[config.mk]
export PLATFORM = ihp-sg13g2
export DESIGN_NAME = therm_count_decoder
export DESIGN_NICKNAME = d
export VERILOG_FILES = /design/src/rtl/pc_pkg.sv /design/src/rtl/therm_bubble_check.sv /design/src/rtl/therm_count_decoder.sv
export SDC_FILE = /design/constraint.sdc
export NUM_CORES = 1
export LEC_CHECK = 0
export BUFFER_PORTS_ARGS = -buffer_cell sg13g2_buf_2
export CAP_MARGIN = 40
export CORE_ASPECT_RATIO = 0.5
export CORE_MARGIN = 22
export CORE_UTILIZATION = 37
export DETAILED_ROUTE_END_ITERATION = 6
export GPL_ROUTABILITY_DRIVEN = 0
export SETUP_SLACK_MARGIN = 0.3
export SKIP_LAST_GASP = 1
export SLEW_MARGIN = 30
export SYNTH_ARGS = -nofsm -noshare
export SYNTH_HDL_FRONTEND = slang
export SYNTH_HIERARCHICAL = 1
export SYNTH_SLANG_ARGS = --single-unit
[constraint.sdc]
create_clock -name clk -period 2.4 [get_ports clk]
set_input_delay 0.6 -clock clk [delete_from_list [all_inputs] [get_ports clk]]
set_output_delay 0.6 -clock clk [all_outputs]
set_load 0.005 [all_outputs]
[src/rtl/pc_pkg.sv]
// Shared parallel-counter definitions: thermometer width, count width and a
// reference popcount used by the sorter, counter trees and decoder.
package pc_pkg;

    localparam int unsigned N_THERM  = 15;
    localparam int unsigned CW_THERM = $clog2(N_THERM + 1);
    localparam int unsigned POP_MAXW = 64;

    // Callers zero-extend narrower vectors to POP_MAXW before calling.
    function automatic int unsigned therm_popcount(input logic [POP_MAXW-1:0] v);
        int unsigned c;
        c = 0;
        for (int unsigned i = 0; i < POP_MAXW; i++) begin
            if (v[i]) c++;
        end
        return c;
    endfunction

endpackage

[src/rtl/therm_bubble_check.sv]
// Combinational check of a sorted vector: flags non-monotonic (bubbled) codes
// and marks each 0->1 transition walking up from bit 0.
module therm_bubble_check
    import pc_pkg::*;
#(
    parameter int unsigned N = N_THERM
) (
    input  logic [N-1:0] therm,
    output logic         bubble,
    output logic [N-1:0] tx
);

    always_comb begin
        bubble = 1'b0;
        for (int unsigned i = 0; i + 1 < N; i++) begin
            bubble = bubble | (therm[i] & ~therm[i+1]);
        end
        tx = therm & ~{therm[N-2:0], 1'b0};
    end

endmodule

[src/rtl/therm_count_decoder.sv]
// Two-stage valid/ready decoder from a thermometer code to a binary ones-count,
// with bubble detection and a saturating bubble-error counter.
module therm_count_decoder
    import pc_pkg::*;
#(
    parameter int unsigned N     = N_THERM,
    parameter int unsigned CW    = $clog2(N + 1),
    parameter int unsigned ERR_W = 8
) (
    input  logic             clk,
    input  logic             rst_n,
    input  logic             in_valid,
    output logic             in_ready,
    input  logic [N-1:0]     in_therm,
    output logic             out_valid,
    input  logic             out_ready,
    output logic [CW-1:0]    out_count,
    output logic             out_bubble,
    output logic [ERR_W-1:0] err_cnt,
    input  logic             clr_err
);

    logic             s1_valid_q, s1_valid_d;
    logic [N-1:0]     s1_therm_q, s1_therm_d;
    logic             s2_valid_q, s2_valid_d;
    logic [CW-1:0]    s2_count_q, s2_count_d;
    logic             s2_bubble_q, s2_bubble_d;
    logic [ERR_W-1:0] err_cnt_q, err_cnt_d;

    logic             s1_bubble;
    logic [N-1:0]     s1_tx;
    logic [CW-1:0]    s1_idx;
    logic [CW-1:0]    s1_count;
    logic             s1_adv, s2_adv;

    therm_bubble_check #(.N(N)) u_bubble_check (
        .therm  (s1_therm_q),
        .bubble (s1_bubble),
        .tx     (s1_tx)
    );

    // A legal code has a single transition at N-k; bubbled words fall back to
    // a full popcount so the reported count is still the true ones-count.
    always_comb begin
        s1_idx = '0;
        for (int unsigned j = 0; j < N; j++) begin
            if (s1_tx[j]) s1_idx = s1_idx | CW'(j);
        end
        if (s1_bubble) begin
            s1_count = CW'(therm_popcount(POP_MAXW'(s1_therm_q)));
        end else if (s1_tx == '0) begin
            s1_count = '0;
        end else begin
            s1_count = CW'(N) - s1_idx;
        end
    end

    always_comb begin
        s2_adv = !s2_valid_q || out_ready;
        s1_adv = !s1_valid_q || s2_adv;

        s1_valid_d  = s1_valid_q;
        s1_therm_d  = s1_therm_q;
        s2_valid_d  = s2_valid_q;
        s2_count_d  = s2_count_q;
        s2_bubble_d = s2_bubble_q;
        err_cnt_d   = err_cnt_q;

        if (s1_adv) begin
            s1_valid_d = in_valid;
            if (in_valid) s1_therm_d = in_therm;
        end

        if (s2_adv) begin
            s2_valid_d = s1_valid_q;
            if (s1_valid_q) begin
                s2_count_d  = s1_count;
                s2_bubble_d = s1_bubble;
            end
        end

        if (clr_err) begin
            err_cnt_d = '0;
        end else if (s2_valid_q && out_ready && s2_bubble_q && (err_cnt_q != '1)) begin
            err_cnt_d = err_cnt_q + ERR_W'(1);
        end
    end

    always_ff @(posedge clk) begin
        if (!rst_n) begin
            s1_valid_q  <= 1'b0;
            s1_therm_q  <= '0;
            s2_valid_q  <= 1'b0;
            s2_count_q  <= '0;
            s2_bubble_q <= 1'b0;
            err_cnt_q   <= '0;
        end else begin
            s1_valid_q  <= s1_valid_d;
            s1_therm_q  <= s1_therm_d;
            s2_valid_q  <= s2_valid_d;
            s2_count_q  <= s2_count_d;
            s2_bubble_q <= s2_bubble_d;
            err_cnt_q   <= err_cnt_d;
        end
    end

    assign in_ready   = s1_adv;
    assign out_valid  = s2_valid_q;
    assign out_count  = s2_count_q;
    assign out_bubble = s2_bubble_q;
    assign err_cnt    = err_cnt_q;

endmodule

==> results.sh, run 1 <==
export IMPL_outcome="completed"
export IMPL_grtUsagemetal2_pct=11.5
export IMPL_cts_sinks=30
export IMPL_rsz0062_at_grt="false"
export IMPL_antennaDiodeCount=0
export IMPL_critPathRequiredTime_ns=2.43
export IMPL_finalPower_mw=1.50
export IMPL_yosysTopAreaCell="dfrbpq_1"
export IMPL_synthCells=329
export IMPL_syn2layout_area_growth_pct=17.2
export IMPL_grt_pass1_vias=2365
export IMPL_cp_slowest_cell="dfrbpq_1"
export IMPL_cp_top_family="compound AO/OA/AOI/OAI gates"
export IMPL_fin_nets=435
export IMPL_cp_max_fo=8
export IMPL_drive_gt1_share_pct=16.1
export IMPL_cp_end_kind="flip-flop"
export IMPL_metal4_usage_pct=0
export IMPL_drt_iter0_drc=126
export IMPL_cellPowerDensity_nw_per_um2=280
export IMPL_crit_chain="buf_2, inv_1, and3_1, or4_1, a22oi_1, buf_2, nand3_1, a221oi_1, o21ai_1, a21o_1, xnor2_1, a21o_1, a221oi_1"
export IMPL_routed_via_count=2350
export IMPL_drv_fanout=0
export IMPL_fp_dieArea_um2=24700
export IMPL_wl_um=8910
export IMPL_fmax_ghz=0.510
export IMPL_period_share_pct=81.7
export IMPL_slowest_delay_ns=0.22
export IMPL_die_h_um=123
export IMPL_setup_worst_path_start_class="flip-flop"
export IMPL_first_pass_iters=4
export IMPL_avgViaCountPerCell=5.66
export IMPL_hold_buffers=0
export IMPL_drv_slew=0
export IMPL_yosysWarnings=4
export IMPL_hold_slack_ns=0.301
export IMPL_htree_levels=3
export IMPL_arrival_ns=1.99
export IMPL_insertion_delay_ns=0.17
export IMPL_synthTopCellsByArea="dfrbpq_1 32%, mux2_1 6.3%, nor2b_1 5.9%"
export IMPL_antenna_found_initial=0
export IMPL_io_buffers=34
export IMPL_root_buffer="buf_8"
export IMPL_num_io_pins=35
export IMPL_grt_max_degree=9
export IMPL_cts_buffers=9
export IMPL_final_core_util_pct=45.2
export IMPL_clk_pin_slew_ns=0.03
export IMPL_cp_buffers_inverters=3
export IMPL_num_rows=20
export IMPL_ys_seq_area_share_pct=32.1
export IMPL_finalSetupViolCount=0
export IMPL_final_antenna_net_count=0
export IMPL_yosysTopAreaCellShare_pct=32.1
export IMPL_gr_total_overflow=0
export IMPL_synth_main_ff_cell="dfrbpq_1"
export IMPL_clockBufferDepth=2
export IMPL_synthesis_area_um2=4580
export IMPL_start_util_pct=38.6
export IMPL_track_usage_pct=4.93
export IMPL_relSlewSlack_pct=85.0
export IMPL_avgSynthCellArea_um2=13.9
export IMPL_final_common_cell="buf_2"
export IMPL_critical_path_class="reg2reg"
export IMPL_final_cell_mix="41 x buf_2, 30 x nor2b_1, 30 x tiehi"
export IMPL_max_cap_violations=0
export IMPL_fp_coreArea_um2=11900
export IMPL_grtUsagemetal3_pct=8.47
export IMPL_grt_first_pass_wirelength_um=14200
export IMPL_drcViolationCount=0
export IMPL_p_leak_nw=425
export IMPL_setup_tns_ns=0
export IMPL_nWellTaps=0
export IMPL_fin_crit_ns=1.96
export IMPL_timing_final_hold_violations=0
export IMPL_worst_pin_slew_ns=0.375
export IMPL_ys_seq_elements=30
export IMPL_place_hpwl_um=6950
export IMPL_ir_drop_mv=3.87
export IMPL_ys_types=35
export IMPL_grt_busiest_layer="Metal2"
export IMPL_fp_dieW_um=201
export IMPL_hp_class="reg2reg"
export IMPL_fin_worst_skew_ns=0.00472
export IMPL_wl_per_cell_um=21.5
export IMPL_cts_tree="built"
[cell type report]
class	instances	area, um2
Clock inverter	2	10.9
Timing Repair Buffer	59	510
Clock buffer	9	212
Multi-Input combinational cell	270	2860
Fill cell	764	6500
Sequential cell	30	1470
Inverter	15	85.3
Tie cell	30	218
[worst reg2reg max path, delay by kind of cell, from the launching register on]
kind            cells  stage delay, ns
buf+inv             3            0.34
flops               1            0.22
simple gates        3            0.38
compound gates      6            0.76
xor+xnor            1            0.11
[per-stage QoR]
step,worst slack (ns),instances,area [um2]
finish,0.439,415,5370
detailed placement,0.271,400,5080
global route,0.290,415,5370
floorplan,0.444,358,4790
CTS,0.314,412,5310
global placement,0.317,400,5080
[worst paths after layout]
check                                  start                   endpoint  slack, ns  depth (start not counted)
setup / recovery  s1_therm_q[5]$_SDFFE_PN0P_  out_count[3]$_SDFFE_PN0P_       0.44                         13
hold / removal       err_cnt[7]$_SDFFE_PP0P_    err_cnt[7]$_SDFFE_PP0P_       0.30                          2
setup reg to reg  s1_therm_q[5]$_SDFFE_PN0P_  out_count[3]$_SDFFE_PN0P_       0.44                         13
hold reg to reg      err_cnt[7]$_SDFFE_PP0P_    err_cnt[7]$_SDFFE_PP0P_       0.30                          2
[synthesized netlist by cell type, types with 9 or more instances]
| cell | number |
|---|---|
| a21oi_1 | 23 |
| xor2_1 | 9 |
| inv_1 | 14 |
| nor3_1 | 11 |
| dfrbpq_1 | 30 |
| and2_1 | 28 |
| nand2b_1 | 9 |
| nor2b_1 | 30 |
| xnor2_1 | 13 |
| nor4_1 | 9 |
| mux2_1 | 16 |
| nand3_1 | 12 |
| nor2_1 | 21 |
| o21ai_1 | 20 |
| nand2_1 | 25 |
[metal layers]
layer	wire (um)	share of wire [%]	up-vias
Metal3	4110	46	41
Metal5	0	0	-
Metal1	-	-	1298
Metal4	227	2.5	0
Metal2	4580	51	1011
[logic make-up (layout without fill, tap and decap cells)]
kind of cell,after synthesis,after routing,share of synthesized area [%]
other,1,30,0.158
flip-flops,30,30,32.1
AO/OA/AOI/OAI,65,65,14.8
buffers and inverters,28,85,5.51
XOR/XNOR,22,22,6.97
multiplexers,23,23,9.39
AND/OR/NAND/NOR,160,160,31.1
[registers in the layout (all words and copies together), names as in the netlist]
signal,flops
out_count,4
s1_therm_q,15
out_valid,1
out_bubble,1
err_cnt,8
s1_valid_q,1
[report_power, final]
group | internal (mW) | switching [mW]
Sequential | 0.706 | 0.0164
Clock | 0.277 | 0.160
Combinational | 0.165 | 0.177
Total | 1.15 | 0.353
[what timing repair did]
item,4_1_cts,5_1_grt
pin swaps,1,5
gates resized for setup,0,12
setup endpoints to repair,2,3
setup buffers,1,3
No activity file was read; power rests on OpenSTA's default activity.
==> run 2: changes to the inputs <==
- clock period: 2.4 -> 1.6 ns (I/O delays scaled with it)
==> run 2 against run 1 <==
The run now ends with negative setup slack unresolved; critical path depth stayed put; clock power is 63% higher; die area stayed put; final cell count is 20% higher; sequential share of layout area is 3.5 points lower; maximum frequency is 1.6% lower; worst setup slack worse by 0.83 ns; first-iteration DRC count is 9.5% lower.
==> results.sh, run 2 (synthesized netlist as in run 1, its figures left out) <==
export IMPL_io_buffers=34
export IMPL_antennaDiodeCount=0
export IMPL_final_common_cell="buf_1"
export IMPL_cp_end_kind="flip-flop"
export IMPL_largest_register="s1_therm_q"
export IMPL_setup_worst_path_start_class="flip-flop"
export IMPL_worstHoldPathCells=2
export IMPL_critPathRequiredTime_ns=1.63
export IMPL_fp_coreArea_um2=11900
export IMPL_avgViaCountPerCell=5.33
export IMPL_final_antenna_net_count=0
export IMPL_num_rows=20
export IMPL_p_leak_nw=386
export IMPL_cp_max_fo=5
export IMPL_drive_gt1_share_pct=18.5
export IMPL_num_io_pins=35
export IMPL_rr_startpoint="s1_therm_q[2]$_SDFFE_PN0P_"
export IMPL_first_pass_iters=4
export IMPL_clk_pin_slew_ns=0.03
export IMPL_final_cell_mix="85 x buf_1, 46 x buf_2, 30 x nor2b_1, 30 x tiehi, 27 x and2_1"
export IMPL_fp_dieW_um=201
export IMPL_period_share_pct=125
export IMPL_regToRegEndpoint="out_count[3]$_SDFFE_PN0P_"
export IMPL_nWellTaps=0
export IMPL_gr_total_overflow=0
export IMPL_drt_iter0_drc=114
export IMPL_max_cap_violations=0
export IMPL_place_hpwl_um=7420
export IMPL_fin_worst_skew_ns=0.00284
export IMPL_die_h_um=123
export IMPL_cellPowerDensity_nw_per_um2=398
export IMPL_dpl_instance_area_um2=5630
export IMPL_root_buffer="buf_8"
export IMPL_wl_um=9650
export IMPL_cp_top_family="compound AO/OA/AOI/OAI gates"
export IMPL_grt_pass1_vias=2699
export IMPL_antenna_found_initial=0
export IMPL_cts_buffers=9
export IMPL_fin_crit_ns=1.99
export IMPL_hp_class="reg2reg"
export IMPL_cp_buffers_inverters=2
export IMPL_fmax_ghz=0.502
export IMPL_worst_pin_slew_ns=0.330
export IMPL_grt_max_degree=9
export IMPL_critical_path_class="reg2reg"
export IMPL_setup_ws_ns=-0.392
export IMPL_rsz0062_at_grt="true"
export IMPL_start_util_pct=38.6
export IMPL_syn2layout_area_growth_pct=35.0
export IMPL_grt_first_pass_wirelength_um=15500
export IMPL_wl_per_cell_um=19.4
export IMPL_drcViolationCount=0
export IMPL_largest_reg_flops=15
export IMPL_slowest_delay_ns=0.22
export IMPL_hp_start="err_cnt[7]$_SDFFE_PP0P_"
export IMPL_holdPathEnd="err_cnt[7]$_SDFFE_PP0P_"
export IMPL_timing_final_hold_violations=0
export IMPL_cts_sinks=30
export IMPL_violations="negative setup slack"
export IMPL_worstRegToRegCells=13
export IMPL_drv_slew=0
export IMPL_crit_cells=13
export IMPL_outcome="complete, but fails checks"
export IMPL_crit_chain="buf_1, buf_2, nor2_1, nor3_1, or4_1, a22oi_1, nand3_1, a221oi_1, o21ai_1, a21o_1, xnor2_1, a21o_1, a221oi_1"
export IMPL_r2r_slack_ns=-0.39
export IMPL_routed_via_count=2656
export IMPL_ir_drop_mv=9.80
export IMPL_fin_nets=513
export IMPL_track_usage_pct=5.32
export IMPL_fp_dieArea_um2=24700
export IMPL_relSlewSlack_pct=86.8
export IMPL_insertion_delay_ns=0.17
export IMPL_arrival_ns=2.02
export IMPL_final_core_util_pct=52.1
export IMPL_cp_slowest_cell="a22oi_1"
export IMPL_finalSetupViolCount=4
export IMPL_cts_tree="built"
export IMPL_drv_fanout=0
export IMPL_htree_levels=3
export IMPL_clockBufferDepth=2
export IMPL_post_route_cell_area_um2=6180
run 2: where the power goes:
part	total, mW	switching (mW)	internal, mW
clock network	0.715	0.263	0.451
logic	0.670	0.317	0.354
registers	1.08	0.0181	1.06
total	2.46	0.598	1.87
run 2: worst max path at each step:
stage	start	to
floorplan	s1_therm_q[1]$_SDFFE_PN0P_	out_count[3]$_SDFFE_PN0P_
global placement	s1_therm_q[3]$_SDFFE_PN0P_	out_count[3]$_SDFFE_PN0P_
detailed placement	s1_therm_q[3]$_SDFFE_PN0P_	out_count[2]$_SDFFE_PN0P_
CTS	s1_therm_q[0]$_SDFFE_PN0P_	out_count[2]$_SDFFE_PN0P_
global route	s1_therm_q[2]$_SDFFE_PN0P_	out_count[3]$_SDFFE_PN0P_
finish	s1_therm_q[2]$_SDFFE_PN0P_	out_count[3]$_SDFFE_PN0P_
run 2: cell type report:
class | instances | area [um2]
Sequential cell | 30 | 1480
Multi-Input combinational cell | 270 | 2900
Inverter | 15 | 83.5
Fill cell | 718 | 5680
Tie cell | 30 | 218
Clock inverter | 2 | 10.9
Clock buffer | 14 | 249
Timing Repair Buffer | 137 | 1240
run 2: routing by layer:
metal / up-vias / routed length, um / global-route usage, %
Metal2: 1143 / 5110 / 12.4
Metal1: 1468 / - / -
Metal5: - / 0 / 0
Metal4: 0 / 252 / 0
Metal3: 45 / 4280 / 9.16
run 2: what timing repair did:
item                       in CTS  in global routing
gates resized for setup        20                  9
pin swaps                       8                 11
hold buffers                    0                  0
setup endpoints to repair       5                 11
setup buffers                   9                  8
run 2: worst min-delay path: stages (launching register included):
cell	delay (ns)
dfrbpq_1	0.19
a21oi_1	0.05
nor2_1	0.03
run 2: metrics by stage:
stage | power (mW) | hold WS [ns] | setup slack, ns | TNS (ns) | instances
2_1_floorplan | 1.49 | 0.287 | -0.291 | -0.827 | 358
3_3_place_gp | 1.67 | 0.302 | -0.301 | -0.989 | 465
3_5_place_dp | 1.68 | 0.300 | -0.292 | -0.988 | 465
4_1_cts | 2.45 | 0.307 | -0.285 | -1.08 | 490
5_1_grt | 2.59 | 0.331 | -0.488 | -1.83 | 498
6_report | 2.46 | 0.307 | -0.392 | -1.35 | 498
==> run 3: changes to the inputs <==
- SETUP_SLACK_MARGIN: 0.3 -> not set
==> run 3 against run 2 <==
The run still ends with negative setup slack unresolved; die area is the same; maximum frequency grew 7.2%; clock power is 4.6% lower; sequential power about the same; sequential share of layout area up 0.68 points; register-to-register slack improved by 0.13 ns; worst setup slack better by 0.13 ns; critical path depth shrank 1; combinational power decreased by 6.7%; final area shrank 2.9%; non-clock buffer count decreased by 12; largest cell class unchanged.
==> results.sh, run 3 (synthesized netlist as in run 1, its figures left out) <==
export IMPL_outcome="complete, but fails checks"
export IMPL_violations="negative setup slack"
export IMPL_slowest_delay_ns=0.20
export IMPL_final_core_util_pct=50.6
export IMPL_r2r_slack_ns=-0.26
export IMPL_wl_per_cell_um=18.9
export IMPL_routed_via_count=2568
export IMPL_ir_drop_mv=7.63
export IMPL_fp_coreArea_um2=11900
export IMPL_antennaDiodeCount=0
export IMPL_hp_start="err_cnt[7]$_SDFFE_PP0P_"
export IMPL_clk_pin_slew_ns=0.03
export IMPL_fmax_ghz=0.538
export IMPL_cellPowerDensity_nw_per_um2=397
export IMPL_fin_nets=501
export IMPL_root_buffer="buf_8"
export IMPL_setup_ws_ns=-0.259
export IMPL_dpl_instance_area_um2=5660
export IMPL_nWellTaps=0
export IMPL_worstRegToRegCells=12
export IMPL_regToRegEndpoint="out_count[3]$_SDFFE_PN0P_"
export IMPL_insertion_delay_ns=0.17
export IMPL_cp_max_fo=6
export IMPL_fin_crit_ns=1.86
export IMPL_p_leak_nw=392
export IMPL_final_antenna_net_count=0
export IMPL_gr_total_overflow=0
export IMPL_fillers=736
export IMPL_holdPathEnd="err_cnt[7]$_SDFFE_PP0P_"
export IMPL_worst_pin_slew_ns=0.268
export IMPL_rsz0062_at_grt="true"
export IMPL_arrival_ns=1.89
export IMPL_place_hpwl_um=7460
export IMPL_fp_dieW_um=201
export IMPL_cts_buffers=9
export IMPL_start_util_pct=38.6
export IMPL_final_common_cell="buf_1"
export IMPL_clockBufferDepth=2
export IMPL_setup_tns_ns=-0.778
export IMPL_drive_gt1_share_pct=16.5
export IMPL_rr_startpoint="s1_therm_q[4]$_SDFFE_PN0P_"
export IMPL_track_usage_pct=5.17
export IMPL_crit_chain="xnor2_1, xnor2_1, buf_8, mux2_2, a22oi_1, nand2_1, o21ai_1, a22oi_1, o21ai_1, a221oi_1, a21o_1, a221oi_1"
export IMPL_critical_path_class="reg2reg"
export IMPL_htree_levels=3
export IMPL_drt_iter0_drc=126
export IMPL_relSlewSlack_pct=89.3
export IMPL_fp_dieArea_um2=24700
export IMPL_drv_fanout=0
export IMPL_grt_max_degree=9
export IMPL_num_io_pins=35
export IMPL_largest_register="s1_therm_q"
export IMPL_max_cap_violations=0
export IMPL_first_pass_iters=5
export IMPL_cp_slowest_cell="dfrbpq_2"
export IMPL_io_buffers=34
export IMPL_die_h_um=123
export IMPL_worstHoldPathCells=2
export IMPL_antenna_found_initial=0
export IMPL_avgViaCountPerCell=5.29
export IMPL_num_rows=20
export IMPL_grt_first_pass_wirelength_um=15100
export IMPL_post_route_cell_area_um2=6010
export IMPL_timing_final_hold_violations=0
export IMPL_drcViolationCount=0
export IMPL_cts_tree="built"
export IMPL_period_share_pct=116
export IMPL_fin_worst_skew_ns=0.00240
export IMPL_largest_reg_flops=15
export IMPL_syn2layout_area_growth_pct=31.1
export IMPL_hp_class="reg2reg"
export IMPL_final_cell_mix="81 x buf_1, 41 x buf_2, 30 x nor2b_1, 30 x tiehi, 28 x and2_1"
export IMPL_cts_sinks=30
export IMPL_drv_slew=0
export IMPL_wl_um=9170
export IMPL_finalSetupViolCount=4
export IMPL_hold_buffers=0
export IMPL_grt_pass1_vias=2573
export IMPL_critPathRequiredTime_ns=1.63
export IMPL_setup_worst_path_start_class="flip-flop"
export IMPL_cp_end_kind="flip-flop"
run 3: changes by cell type in the layout (fill, tap and decap cells not counted), sizes merged:
| cell | change |
|---|---|
| buf | -13 |
run 3: routing by layer:
metal	part of all wire, %	vias to the layer above	GRT usage (%)	wire, um
Metal1	-	1443	-	-
Metal2	52	1090	12.1	4740
Metal3	46	35	8.87	4260
Metal4	2.0	0	0	180
Metal5	0	-	0	0
run 3: area by class of cell:
cell class	count	area [um2]	share of cell area [%]
Sequential cell	30	1480	24.7
Clock buffer	13	241	4.02
Multi-Input combinational cell	270	2880	48.0
Timing Repair Buffer	125	1090	18.1
Clock inverter	2	10.9	0.181
Inverter	15	83.5	1.39
Tie cell	30	218	3.63
run 3: critical path: cells and delay by family, from the launching register on:
kind,cells,cell delay [ns]
AOI/OAI and AO/OA,7,0.88
xor gates and xnor gates,2,0.24
DFF,1,0.20
muxes,1,0.20
buffers and inverters,1,0.12
and+or+nand+nor,1,0.09
run 3: worst max path at each step:
stage	start	end
finish	s1_therm_q[4]$_SDFFE_PN0P_	out_count[3]$_SDFFE_PN0P_
global route	s1_therm_q[1]$_SDFFE_PN0P_	out_count[3]$_SDFFE_PN0P_
CTS	s1_therm_q[1]$_SDFFE_PN0P_	out_count[3]$_SDFFE_PN0P_
detailed placement	s1_therm_q[2]$_SDFFE_PN0P_	out_count[3]$_SDFFE_PN0P_
global placement	s1_therm_q[2]$_SDFFE_PN0P_	out_count[3]$_SDFFE_PN0P_
floorplan	s1_therm_q[1]$_SDFFE_PN0P_	out_count[3]$_SDFFE_PN0P_
run 3: timing repair:
| action | CTS | global route |
|---|---|---|
| pin swaps | 9 | 2 |
| setup buffers | 6 | 2 |
| gates resized for setup | 6 | 3 |
| setup endpoints to repair | 4 | 4 |
| cloned | 0 | 0 |
run 3: metrics by stage:
stage / hold WS [ns] / power (mW) / instances / worst slack, ns
2_1_floorplan: 0.287 / 1.49 / 358 / -0.291
3_3_place_gp: 0.305 / 1.68 / 463 / -0.285
3_5_place_dp: 0.313 / 1.68 / 463 / -0.324
4_1_cts: 0.321 / 2.39 / 483 / -0.255
5_1_grt: 0.341 / 2.52 / 485 / -0.460
6_report: 0.319 / 2.39 / 485 / -0.259
run 3: where the power goes:
group	switching, mW	internal (mW)	total, mW
Clock	0.238	0.444	0.682
Combinational	0.302	0.323	0.625
Sequential	0.0187	1.06	1.08
Total	0.558	1.83	2.39
